<file path="config.mk">
export PLATFORM = ihp-sg13g2
export DESIGN_NAME = pipelined_addsub_flat
export DESIGN_NICKNAME = d
export VERILOG_FILES = /design/src/rtl/pipelined_addsub_if.sv /design/src/rtl/pipelined_addsub.sv /design/src/flat_wrapper.sv
export SDC_FILE = /design/constraint.sdc
export NUM_CORES = 1
export LEC_CHECK = 0
export ABC_AREA = 1
export BUFFER_PORTS_ARGS = -buffer_cell sg13g2_buf_2
export CAP_MARGIN = 20
export CORE_ASPECT_RATIO = 0.9
export CORE_MARGIN = 20
export CORE_UTILIZATION = 40
export CTS_CLUSTER_DIAMETER = 100
export DETAILED_ROUTE_END_ITERATION = 16
export PLACE_DENSITY = 0.58
export SYNTH_ARGS = -nofsm -noshare
export SYNTH_HDL_FRONTEND = slang
export SYNTH_SLANG_ARGS = --single-unit
</file>
<file path="constraint.sdc">
create_clock -name clk -period 1.7 [get_ports clk]
set_input_delay 0.255 -clock clk [delete_from_list [all_inputs] [get_ports clk]]
set_output_delay 0.255 -clock clk [all_outputs]
set_load 0.01 [all_outputs]
</file>
<file path="src/rtl/pipelined_addsub_if.sv">
// pipelined_addsub_if: operand/result valid-ready bus for the pipelined add/subtract unit
interface pipelined_addsub_if #(parameter int WIDTH = 16);
  logic in_valid, in_ready, cin, sub, out_valid, out_ready, cout, ovf;
  logic [WIDTH-1:0] a, b, sum;
  modport master(output in_valid, a, b, cin, sub, out_ready,
                 input in_ready, out_valid, sum, cout, ovf);
  modport slave(input in_valid, a, b, cin, sub, out_ready,
                output in_ready, out_valid, sum, cout, ovf);
endinterface

</file>
<file path="src/rtl/pipelined_addsub.sv">
// pipelined_addsub: sliced ripple-carry add/subtract, one slice per stage, global-stall handshake
module pipelined_addsub #(
  parameter int WIDTH  = 16,
  parameter int STAGES = 4
) (
  input logic clk,
  input logic reset,
  pipelined_addsub_if.slave bus
);
  localparam int W = WIDTH / STAGES;
  logic adv, fire, c_eff, ovf_q;
  logic [WIDTH-1:0] b_eff;
  function automatic logic [W:0] ripple(input logic [W-1:0] x, input logic [W-1:0] y, input logic ci);
    logic [W-1:0] s;
    logic c;
    s = '0;
    c = ci;
    for (int i = 0; i < W; i++) begin
      s[i] = x[i] ^ y[i] ^ c;
      c = (x[i] & y[i]) | (y[i] & c) | (x[i] & c);
    end
    return {c, s};
  endfunction
  assign adv   = !bus.out_valid || bus.out_ready;
  assign fire  = bus.in_valid && bus.in_ready;
  assign b_eff = bus.sub ? ~bus.b : bus.b;
  assign c_eff = bus.sub ? ~bus.cin : bus.cin;
  // Stage k holds the finished low (k+1)*W result bits plus the operand bits still to be consumed
  for (genvar k = 0; k < STAGES; k++) begin : g_st
    logic [W-1:0] x, y;
    logic [W:0] r;
    logic [(k+1)*W-1:0] s_d, s_q;
    logic ci, vi, v_q, c_q;
    if (k == 0) begin : g_in
      assign x   = bus.a[W-1:0];
      assign y   = b_eff[W-1:0];
      assign ci  = c_eff;
      assign vi  = fire;
      assign s_d = r[W-1:0];
    end else begin : g_in
      assign x   = g_st[k-1].g_fw.a_q[W-1:0];
      assign y   = g_st[k-1].g_fw.b_q[W-1:0];
      assign ci  = g_st[k-1].c_q;
      assign vi  = g_st[k-1].v_q;
      assign s_d = {r[W-1:0], g_st[k-1].s_q};
    end
    assign r = ripple(x, y, ci);
    // Data only moves with a valid beat so outputs read 0 until the first real result
    always_ff @(posedge clk)
      if (reset) begin
        v_q <= 1'b0;
        s_q <= '0;
        c_q <= 1'b0;
      end else if (adv) begin
        v_q <= vi;
        if (vi) begin
          s_q <= s_d;
          c_q <= r[W];
        end
      end
    if (k < STAGES - 1) begin : g_fw
      localparam int UW = WIDTH - (k + 1) * W;
      logic [UW-1:0] a_d, b_d, a_q, b_q;
      if (k == 0) begin : g_src
        assign a_d = bus.a[WIDTH-1:W];
        assign b_d = b_eff[WIDTH-1:W];
      end else begin : g_src
        assign a_d = g_st[k-1].g_fw.a_q[UW+W-1:W];
        assign b_d = g_st[k-1].g_fw.b_q[UW+W-1:W];
      end
      always_ff @(posedge clk)
        if (reset) begin
          a_q <= '0;
          b_q <= '0;
        end else if (adv && vi) begin
          a_q <= a_d;
          b_q <= b_d;
        end
    end
  end
  always_ff @(posedge clk)
    if (reset) ovf_q <= 1'b0;
    else if (adv && g_st[STAGES-1].vi)
      ovf_q <= (g_st[STAGES-1].x[W-1] == g_st[STAGES-1].y[W-1]) &&
               (g_st[STAGES-1].r[W-1] != g_st[STAGES-1].x[W-1]);
  assign bus.in_ready  = adv && !reset;
  assign bus.out_valid = g_st[STAGES-1].v_q;
  assign bus.sum       = g_st[STAGES-1].s_q;
  assign bus.cout      = g_st[STAGES-1].c_q;
  assign bus.ovf       = ovf_q;
endmodule
</file>
<file path="src/flat_wrapper.sv">
// flat-port wrapper written by rule: the top's interface ports become plain ports
module pipelined_addsub_flat 
#(
  parameter int WIDTH  = 16,
  parameter int STAGES = 4
)
  (clk, reset, bus_in_valid, bus_a, bus_b, bus_cin, bus_sub, bus_out_ready, bus_in_ready, bus_out_valid, bus_sum, bus_cout, bus_ovf);
  pipelined_addsub_if #(.WIDTH(WIDTH)) bus_i ();
  input logic clk;
  input logic reset;
  input wire logic [$bits(bus_i.in_valid)-1:0] bus_in_valid;
  input wire logic [$bits(bus_i.a)-1:0] bus_a;
  input wire logic [$bits(bus_i.b)-1:0] bus_b;
  input wire logic [$bits(bus_i.cin)-1:0] bus_cin;
  input wire logic [$bits(bus_i.sub)-1:0] bus_sub;
  input wire logic [$bits(bus_i.out_ready)-1:0] bus_out_ready;
  output wire logic [$bits(bus_i.in_ready)-1:0] bus_in_ready;
  output wire logic [$bits(bus_i.out_valid)-1:0] bus_out_valid;
  output wire logic [$bits(bus_i.sum)-1:0] bus_sum;
  output wire logic [$bits(bus_i.cout)-1:0] bus_cout;
  output wire logic [$bits(bus_i.ovf)-1:0] bus_ovf;
  assign bus_i.in_valid = bus_in_valid;
  assign bus_i.a = bus_a;
  assign bus_i.b = bus_b;
  assign bus_i.cin = bus_cin;
  assign bus_i.sub = bus_sub;
  assign bus_i.out_ready = bus_out_ready;
  assign bus_in_ready = bus_i.in_ready;
  assign bus_out_valid = bus_i.out_valid;
  assign bus_sum = bus_i.sum;
  assign bus_cout = bus_i.cout;
  assign bus_ovf = bus_i.ovf;
  pipelined_addsub #(.WIDTH(WIDTH), .STAGES(STAGES)) u_core (.clk(clk), .reset(reset), .bus(bus_i));
endmodule
</file>
==> results of run 1 <==
## registers in the layout, indices dropped and copies added (netlist names)
| register | count |
|---|---|
| u_core.bus.cout | 1 |
| u_core.g_st.g_fw.b_q | 24 |
| u_core.g_st.c_q | 3 |
| u_core.bus.sum | 16 |
| u_core.g_st.g_fw.a_q | 24 |
| u_core.g_st.v_q | 3 |
| u_core.bus.ovf | 1 |
| u_core.bus.out_valid | 1 |
| u_core.g_st.s_q | 24 |
## final cells by class
| class | count | area, um2 |
|---|---|---|
| sequential | 97 | 4750 |
| clock buffer | 17 | 749 |
| multi-input combinational | 314 | 2940 |
| clock inverter | 15 | 81.6 |
| fill | 1176 | 9770 |
| timing repair buffer | 100 | 835 |
| tie | 97 | 704 |
| inverter | 66 | 370 |
## path summary, 6_finish.rpt
path / start / end / slack, ns / cells after the start
setup / recovery: u_core.bus.out_valid / u_core.g_st[1].g_fw.a_q[4] / 0.45 / 7
hold reg to reg: u_core.g_st[2].s_q[0] / u_core.bus.sum[0] / 0.29 / 2
setup reg to reg: u_core.bus.out_valid / u_core.g_st[1].g_fw.a_q[4] / 0.45 / 7
hold / removal: bus_a[14] / u_core.g_st[0].g_fw.a_q[10] / 0.14 / 3
## through the flow
stage | util (%) | hold WS, ns
global placement | 47.5 | 0.279
floorplan | - | 0.267
CTS | 51.6 | 0.118
detailed placement | 47.5 | 0.286
finish | 51.6 | 0.136
global route | 51.6 | 0.110
## kinds of logic after synthesis
| family | Yosys count | share of synthesized area [%] |
|---|---|---|
| flip-flops | 97 | 56.4 |
| AO/OA/AOI/OAI | 174 | 18.8 |
| AND/OR/NAND/NOR | 108 | 10.5 |
| buffers and inverters | 97 | 8.72 |
| XOR/XNOR | 32 | 5.51 |
| other | 1 | 0.0861 |
## layer usage
| layer | global-route usage (%) | up-vias |
|---|---|---|
| Metal5 | 0 | - |
| Metal3 | 10.3 | 14 |
| Metal1 | - | 2029 |
| Metal4 | 0 | 2 |
| Metal2 | 12.1 | 1484 |
## cell usage in the layout (no fill, tap or decap), drive strengths merged
master	Yosys	final
nand2	51	51
a21oi	89	89
and2	1	1
xnor2	25	25
xor2	7	7
inv	66	81
nand2b	8	8
dfrbpq	97	97
nor2b	4	4
nor2	12	12
or2	1	1
o21ai	85	85
nand3	31	31
buf	31	117
tiehi	1	97
## power by group
part	total [mW]	internal (mW)	switching, mW
Combinational	0.357	0.141	0.216
Sequential	3.30	3.25	0.0467
Clock	2.13	1.43	0.693
## critical path: stages, from the launching register on
cell	delay, ns
sg13g2_dfrbpq_1	0.19
sg13g2_nor2b_2	0.19
sg13g2_inv_2	0.07
sg13g2_nand2_1	0.13
sg13g2_buf_1	0.19
sg13g2_buf_1	0.19
sg13g2_o21ai_1	0.09
sg13g2_a21oi_1	0.08
==> run_results.csv, run 1 <==
group,metric,value,unit
detailed_routing,initial_drc_count,135,
floorplanning,initial_utilization,41.7,%
power_and_ir_drop,finalPower,5.79,mW
synthesis,dominant_cell_by_count_in_the_synthesized_netlist,"sg13g2_dfrbpq_1",
final_layout,final-instance-count-excl-fill,706,
cts,worst_setup_hold_path_clk_slew,0.03,ns
sta,timing_worst_slew_pin_value,0.244,ns
sta,fin_setup_tns,0,ns
power_and_ir_drop,leakagePower,662,nW
detailed_routing,route.final.wire_length,13.3,mm
synthesis,post_synth_num_cell_types,25,
worst_setup_path,timing.setup.critical_path_class,"reg -> reg",
global_routing,grt_first_pass_wirelength,22.1,mm
placed_design,post-place-ws,0.361,ns
sta,period_share,73.6,%
global_routing,initial_antenna_violation_count,0,
detailed_routing,dr_wl_metal4,70,um
sta,slew_viol_final,0,
synthesis,post_synth_inst_count,509,
global_routing,global_route_overflow,0,
run_status,violations,"max-fanout violations",
synthesis,cell_area_after_technology_mapping,8430,um2
detailed_routing,post-route-drc-count,0,
placed_design,portBuffers,57,
synthesis,synth_warnings,1,
power_and_ir_drop,largest_voltage_drop_on_the_vdd_net,6.16,mV
floorplanning,num_rows,35,
detailed_routing,drt_pass1_iterations,4,
cts,clk-insertion-delay-late,0.30,ns
placed_design,place_hpwl,10.6,mm
global_routing,number_of_global_route_vias_before_repair,3898,
synthesis,synthDominantCellAreaShare,56.4,%
sta,fanout_violations,1,
final_layout,fin_nets,731,
sta,rsz0062_at_grt,"false",
synthesis,ys_top_cells_by_count,"97 x sg13g2_dfrbpq_1, 88 x sg13g2_a21oi_1, 85 x sg13g2_o21ai_1, 62 x sg13g2_inv_1, 47 x sg13g2_nand2_1",
detailed_routing,num_vias,3529,
worst_hold_path,holdCritPathClass,"in -> reg",
sta,clock-skew-final,0.00543,ns
floorplanning,floorplan.die.height,178,um
final_layout,insertedDiodeCount,0,
sta,finalCriticalPeriod,1.25,ns
floorplanning,n_tap_cell,0,
synthesis,synth-seq-cells,97,
synthesis,postSynth.topFlopCell,"sg13g2_dfrbpq_1",
synthesis,synth_top_area_cell,"sg13g2_dfrbpq_1",
sta,slew_headroom,90.3,%
synthesis,syn-mean-instance-area,16.6,um2
placed_design,placedCellCount,674,
worst_setup_path,timing.critical_path.required,1.87,ns
global_routing,maximum_number_of_pins_on_one_net_before_global_route_repair,17,
final_layout,post_route_cells_drive_above_1_share,12.5,%
detailed_routing,drt-vias-per-instance,5.00,
cts,clockBufferDepth,2,
run_status,outcome,"finished, violations left",
cts,cts_tree,"done",
worst_setup_path,worst_path_maximum_fanout,8,
detailed_routing,antenna_violating_nets_post_route,0,
cts,ctsHtreeMaxLevel,4,
floorplanning,placeableCoreArea,20200,um2
detailed_routing,sum_of_routed_wire_segments_on_metal2,6.43,mm
detailed_routing,wl_metal3,6.78,mm
synthesis,seq_area_frac_synth,56.4,%
worst_setup_path,timing.critical_path.to_type,"flop",
detailed_routing,maxUsedRoutingLayer,"Metal5",
cts,post_cts_hold_buffers,0,
cts,numCtsBuffers,17,
sta,report.final.hold_viol_count,0,
placed_design,detailed_place.area,9600,um2
cts,cts_num_sinks,97,
final_layout,synthToLayoutAreaGrowth,23.7,%
sta,setup_viol,0,
sta,max_freq,0.799,GHz
worst_setup_path,worst_ep_arrival_time,1.42,ns
final_layout,post-route-cell-area,10400,um2
job,timing.max_cap.violations,0,
detailed_routing,routed_wire_length_per_instance,18.8,um
worst_setup_path,timing.critical_path.from_type,"flop",
floorplanning,overall_die_area,34300,um2
cts,cts-root-buf,"sg13g2_buf_8",
global_routing,total_track_usage,5.56,%
cts,cts.repair.resized,0,
cts,cts_post_setup_buffers_inserted,0,
floorplanning,die_w,193,um
synthesis,synth_area_leaders,"sg13g2_dfrbpq_1 56%, sg13g2_a21oi_1 9.5%, sg13g2_o21ai_1 9.1%, sg13g2_xnor2_1 4.3%, sg13g2_nand2_1 4.0%",
sta,setup_slack,0.448,ns
power_and_ir_drop,power_per_cell_area,555,nW/um2
placed_design,place.gp.congestion,0.508,
floorplanning,ports,58,
Power figures use the tool's default switching activity.
==> inputs of run 2 (changes only) <==
--- a/config.mk
+++ b/config.mk
@@ -13,7 +13,7 @@
 export CORE_UTILIZATION = 40
 export CTS_CLUSTER_DIAMETER = 100
 export DETAILED_ROUTE_END_ITERATION = 16
-export PLACE_DENSITY = 0.58
+export PLACE_DENSITY = 0.6
 export SYNTH_ARGS = -nofsm -noshare
 export SYNTH_HDL_FRONTEND = slang
 export SYNTH_SLANG_ARGS = --single-unit
==> constraint.sdc (replaced) <==
create_clock -name clk -period 1.1 [get_ports clk]
set_input_delay 0.165 -clock clk [delete_from_list [all_inputs] [get_ports clk]]
set_output_delay 0.165 -clock clk [all_outputs]
set_load 0.01 [all_outputs]
==> run 2 against run 1 <==
Net effect:
- the run still ends with max-fanout violations unresolved
- sequential share of layout area decreased by 1.3 points
- fmax is 22% higher
- worst hold slack lost 0.093 ns
- global-route usage shrank 0.081 points
- combinational power grew 68%
- clock power is 54% higher
- worst setup slack worse by 0.37 ns
- clock skew about the same
- critical endpoint is now u_core.bus.sum[11]
==> run_results.csv, run 2 (synthesized netlist as in run 1, its figures left out) <==
group,metric,value,unit
run_status,outcome,"finished, violations left",
run_status,violations,"max-fanout violations",
placed_design,portBuffers,57,
sta,fanout_violations,1,
final_layout,biggestRegsByFlops,"u_core.g_st.g_fw.a_q x24, u_core.g_st.g_fw.b_q x24, u_core.g_st.s_q x24",
sta,slew_viol_final,0,
global_routing,busiest_layer,"Metal2",
floorplanning,initial_utilization,41.7,%
placed_design,detailed_place.area,9860,um2
worst_setup_path,slowest_cell_on_crit_path,"sg13g2_dfrbpq_1",
floorplanning,placeableCoreArea,20200,um2
job,timing.max_cap.violations,0,
cts,clk-insertion-delay-late,0.30,ns
worst_setup_path,timing.setup.critical_path_class,"reg -> reg",
power_and_ir_drop,finalPower,8.98,mW
cts,ctsHtreeMaxLevel,4,
sta,report.final.hold_viol_count,0,
detailed_routing,post-route-drc-count,0,
floorplanning,floorplan.die.height,178,um
global_routing,grt_first_pass_wirelength,21.7,mm
worst_setup_path,timing.critical_path.buf_inv,4,
worst_setup_path,worst_ep_arrival_time,1.19,ns
worst_setup_path,timing.critical_path.to_type,"flop",
global_routing,maximum_number_of_pins_on_one_net_before_global_route_repair,17,
worst_hold_path,holdCritPathClass,"in -> reg",
floorplanning,n_tap_cell,0,
detailed_routing,initial_drc_count,115,
sta,max_freq,0.977,GHz
cts,post_cts_hold_buffers,0,
worst_setup_path,worst_r2r_startpoint,"u_core.bus.out_valid",
global_routing,total_track_usage,5.48,%
worst_setup_path,timing.critical_path.required,1.27,ns
sta,period_share,93.0,%
global_routing,number_of_global_route_vias_before_repair,3825,
detailed_routing,route.final.wire_length,13.3,mm
worst_setup_path,timing.critical_path.from,"u_core.bus.out_valid",
final_layout,insertedDiodeCount,0,
power_and_ir_drop,largest_voltage_drop_on_the_vdd_net,11.5,mV
power_and_ir_drop,power_per_cell_area,837,nW/um2
global_routing,gr-usage-metal4,0,%
detailed_routing,drt-vias-per-instance,4.91,
global_routing,global_route_overflow,0,
sta,setup_viol,0,
final_layout,synthToLayoutAreaGrowth,27.4,%
cts,numCtsBuffers,17,
final_layout,final-instance-count-excl-fill,724,
sta,finalCriticalPeriod,1.02,ns
power_and_ir_drop,leakagePower,645,nW
worst_setup_path,critical_path.top_delay_family,"buffers and inverters",
worst_setup_path,cp_cell_sequence,"nor2b_2, buf_1, nor2_1, buf_2, buf_4, buf_1, a21oi_1",
floorplanning,overall_die_area,34300,um2
sta,rsz0062_at_grt,"true",
detailed_routing,num_vias,3558,
placed_design,place.gp.congestion,0.514,
worst_setup_path,worst_path_maximum_fanout,8,
placed_design,place_hpwl,10.6,mm
detailed_routing,antenna_violating_nets_post_route,0,
cts,cts_num_sinks,97,
cts,clockBufferDepth,2,
final_layout,post-route-cell-area,10700,um2
sta,worst_slack_on_hold_paths,0.0425,ns
placed_design,placedCellCount,690,
final_layout,fin_nets,749,
global_routing,grt_util_metal3,10.0,%
worst_setup_path,r2r_setup_slack,0.08,ns
sta,clock-skew-final,0.00499,ns
cts,cts-root-buf,"sg13g2_buf_8",
worst_hold_path,worst_hold_startpoint,"bus_a[14]",
global_routing,initial_antenna_violation_count,0,
final_layout,post_route_cells_drive_above_1_share,15.6,%
cts,cts_tree,"done",
cts,worst_setup_hold_path_clk_slew,0.03,ns
global_routing,groute.layer.metal2.usage,12.0,%
detailed_routing,drt_pass1_iterations,4,
sta,timing_worst_slew_pin_value,0.226,ns
final_layout,commonest_cells_after_routing_fill_and_taps_aside,"97 x sg13g2_dfrbpq_1, 97 x sg13g2_tiehi, 87 x sg13g2_a21oi_1",
floorplanning,num_rows,35,
detailed_routing,routed_wire_length_per_instance,18.3,um
floorplanning,die_w,193,um
worst_setup_path,timing.critical_path.from_type,"flop",
sta,slew_headroom,91.0,%
worst_setup_path,worst_path_largest_cell_delay,0.19,ns
worst_setup_path,worst_path_most_repeated_cell,"sg13g2_buf_1",
floorplanning,ports,58,
final_layout,final_core_density,53.2,%
==> run 2: cell count changes in the layout (fill, tap and decap cells not counted), sizes merged <==
cell	delta
buf	+18
==> run 2: final cells by class <==
class | count | area [um2]
tie cells | 97 | 704
multi-input cells | 314 | 2950
clock inverters | 15 | 81.6
fillers | 1172 | 9460
clock buffers | 17 | 749
repair buffers | 118 | 1130
inverters | 66 | 370
flip-flops and latches | 97 | 4750
==> run 2: worst register-to-register path, delay by kind of cell, from the launching register on <==
kind	cells	stage delay, ns
flops	1	0.19
simple gates	2	0.22
buf+inv	4	0.42
compound gates	1	0.08
==> run 2: path summary, 6_finish.rpt <==
path | to | cells after the start
max reg2reg | u_core.bus.sum[11] | 7
max | u_core.bus.sum[11] | 7
min | u_core.g_st[0].g_fw.a_q[10] | 3
min reg2reg | u_core.bus.sum[8] | 2
==> run 2: timing repair <==
action,4_1_cts,5_1_grt
setup buffers,1,1
setup endpoints to repair,1,47
gates resized for setup,0,9
==> run 2: metal layers <==
| layer | routed length (um) | up-vias | share of wire, % |
|---|---|---|---|
| Metal1 | - | 2067 | - |
| Metal2 | 6450 | 1472 | 49 |
| Metal3 | 6780 | 19 | 51 |
| Metal4 | 48 | 0 | 0.36 |
| Metal5 | 0 | - | 0 |
==> run 2: power breakdown <==
| group | switching, mW | internal, mW |
|---|---|---|
| sequential | 0.0669 | 5.03 |
| clock | 1.07 | 2.22 |
| combinational | 0.344 | 0.254 |
==> run 2: stage by stage <==
stage / setup slack (ns) / setup TNS [ns]
after global routing: -0.0155 / -0.0155
after floorplan: 0.173 / 0
after CTS: 0.0152 / 0
final: 0.0766 / 0
after global placement: 0.0619 / 0
after detailed placement: -0.0489 / -0.126
==> inputs of run 3 (changes only) <==
--- a/config.mk
+++ b/config.mk
@@ -6,7 +6,7 @@
 export NUM_CORES = 1
 export LEC_CHECK = 0
 export ABC_AREA = 1
-export BUFFER_PORTS_ARGS = -buffer_cell sg13g2_buf_2
+export BUFFER_PORTS_ARGS = -buffer_cell sg13g2_buf_1
 export CAP_MARGIN = 20
 export CORE_ASPECT_RATIO = 0.9
 export CORE_MARGIN = 20
==> run 3 against run 2 <==
Net effect:
- the run still ends with max-fanout violations unresolved
- final cell count down 0.41%
- fmax fell by 2.6%
- non-clock buffer count down 3
- largest cell class unchanged
==> run_results.csv, run 3 (synthesized netlist as in run 1, its figures left out) <==
group,metric,value,unit
run_status,outcome,"finished, violations left",
run_status,violations,"max-fanout violations",
cts,cts-root-buf,"sg13g2_buf_8",
cts,clk-insertion-delay-late,0.30,ns
sta,fanout_violations,1,
worst_setup_path,timing.setup.critical_path_class,"reg -> reg",
cts,cts_num_sinks,97,
detailed_routing,post-route-drc-count,0,
global_routing,total_track_usage,5.55,%
final_layout,fin_nets,746,
final_layout,biggestRegsByFlops,"u_core.g_st.g_fw.a_q x24, u_core.g_st.g_fw.b_q x24, u_core.g_st.s_q x24",
detailed_routing,drt_pass1_iterations,4,
cts,post_cts_hold_buffers,0,
floorplanning,initial_utilization,41.7,%
placed_design,place.gp.congestion,0.515,
cts,ctsHtreeMaxLevel,4,
worst_hold_path,holdCritPathClass,"in -> reg",
sta,finalCriticalPeriod,1.05,ns
worst_setup_path,timing.critical_path.from_type,"flop",
sta,rsz0062_at_grt,"true",
power_and_ir_drop,largest_voltage_drop_on_the_vdd_net,12.9,mV
power_and_ir_drop,leakagePower,655,nW
detailed_routing,drt-vias-per-instance,5.02,
cts,clockBufferDepth,2,
detailed_routing,antenna_violating_nets_post_route,0,
sta,slew_viol_final,0,
power_and_ir_drop,finalPower,8.97,mW
detailed_routing,num_vias,3616,
worst_setup_path,worst_path_maximum_fanout,8,
placed_design,portBuffers,57,
final_layout,insertedDiodeCount,0,
floorplanning,die_w,193,um
global_routing,number_of_global_route_vias_before_repair,3994,
cts,cts_tree,"done",
sta,max_freq,0.952,GHz
worst_setup_path,timing.critical_path.required,1.27,ns
final_layout,commonest_cells_after_routing_fill_and_taps_aside,"97 x sg13g2_dfrbpq_1, 97 x sg13g2_tiehi, 89 x sg13g2_buf_1",
final_layout,final-instance-count-excl-fill,721,
floorplanning,ports,58,
placed_design,detailed_place.area,9760,um2
final_layout,synthToLayoutAreaGrowth,26.4,%
job,timing.max_cap.violations,0,
floorplanning,placeableCoreArea,20200,um2
cts,numCtsBuffers,17,
power_and_ir_drop,power_per_cell_area,842,nW/um2
global_routing,initial_antenna_violation_count,0,
final_layout,multi_input_area,2960,um2
floorplanning,n_tap_cell,0,
final_layout,post_route_cells_drive_above_1_share,8.18,%
final_layout,final_core_density,52.8,%
worst_setup_path,worst_ep_arrival_time,1.22,ns
sta,report.final.hold_viol_count,0,
detailed_routing,route.final.wire_length,13.3,mm
floorplanning,overall_die_area,34300,um2
final_layout,area.sequential,4750,um2
global_routing,maximum_number_of_pins_on_one_net_before_global_route_repair,17,
detailed_routing,initial_drc_count,143,
floorplanning,floorplan.die.height,178,um
worst_setup_path,cp_cell_sequence,"nor2b_2, buf_1, nor2_1, buf_2, buf_2, buf_1, a21oi_1",
worst_setup_path,timing.critical_path.to_type,"flop",
placed_design,placedCellCount,687,
sta,setup_viol,0,
sta,period_share,95.5,%
placed_design,post-place-ws,0.0310,ns
sta,timing_worst_slew_pin_value,0.224,ns
final_layout,fillCellCount,1139,
sta,clock-skew-final,0.00902,ns
cts,worst_setup_hold_path_clk_slew,0.03,ns
global_routing,global_route_overflow,0,
detailed_routing,routed_wire_length_per_instance,18.5,um
placed_design,place_hpwl,10.6,mm
sta,setup_slack,0.0497,ns
final_layout,post-route-cell-area,10700,um2
global_routing,grt_first_pass_wirelength,22.2,mm
floorplanning,num_rows,35,
worst_setup_path,slowest_cell_on_crit_path,"sg13g2_nor2b_2",
worst_setup_path,worst_path_largest_cell_delay,0.20,ns
sta,slew_headroom,91.1,%
run 3: cell types whose count changed in the layout (fill, tap and decap cells not counted), sizes merged:
cell / before / now
buf: 135 / 132
run 3: area by class of cell:
class                           instances  area share, %
Clock buffer                           17           7.03
Clock inverter                         15          0.766
Inverter                               66           3.47
Multi-Input combinational cell        314           27.8
Sequential cell                        97           44.6
Tie cell                               97           6.61
Timing Repair Buffer                  115           9.72
run 3: repair_timing:
action	CTS	global route
endpoints found under the setup margin	1	23
setup buffers	0	3
cloned	0	0
gates resized for setup	1	11
pin swaps	0	0
run 3: layer usage:
metal   wire [um]  vias to the layer above  part of all wire (%)  global-route usage (%)
Metal3       6820                       10                    51                    10.2
Metal2       6440                     1543                    48                    12.1
Metal4         88                        0                  0.66                       0
Metal1          -                     2063                     -                       -
Metal5          0                        -                     0                       0
run 3: final timing paths:
| check | from | to | slack, ns | cells past startpoint |
|---|---|---|---|---|
| setup reg to reg | u_core.bus.out_valid | u_core.bus.sum[10] | 0.05 | 7 |
| hold reg to reg | u_core.g_st[1].s_q[0] | u_core.g_st[1].s_q[0] | 0.29 | 2 |
| setup / recovery | u_core.bus.out_valid | u_core.bus.sum[10] | 0.05 | 7 |
| hold / removal | bus_a[10] | u_core.g_st[0].g_fw.a_q[6] | 0.04 | 3 |
run 3: where the power goes:
group | internal [mW] | switching (mW)
Sequential | 5.03 | 0.0706
Combinational | 0.242 | 0.343
Clock | 2.22 | 1.07
run 3: per-stage QoR:
stage | hold slack (ns) | TNS, ns
2_1_floorplan | 0.267 | 0
3_3_place_gp | 0.281 | 0
3_5_place_dp | 0.285 | 0
4_1_cts | 0.0300 | 0
5_1_grt | 0.0194 | -0.0380
6_report | 0.0401 | 0
run 3: critical path, delay by kind of cell (launching register included):
family,cells,cell delay [ns]
buf+inv,4,0.44
compound gates,1,0.07
flops,1,0.18
simple gates,2,0.24
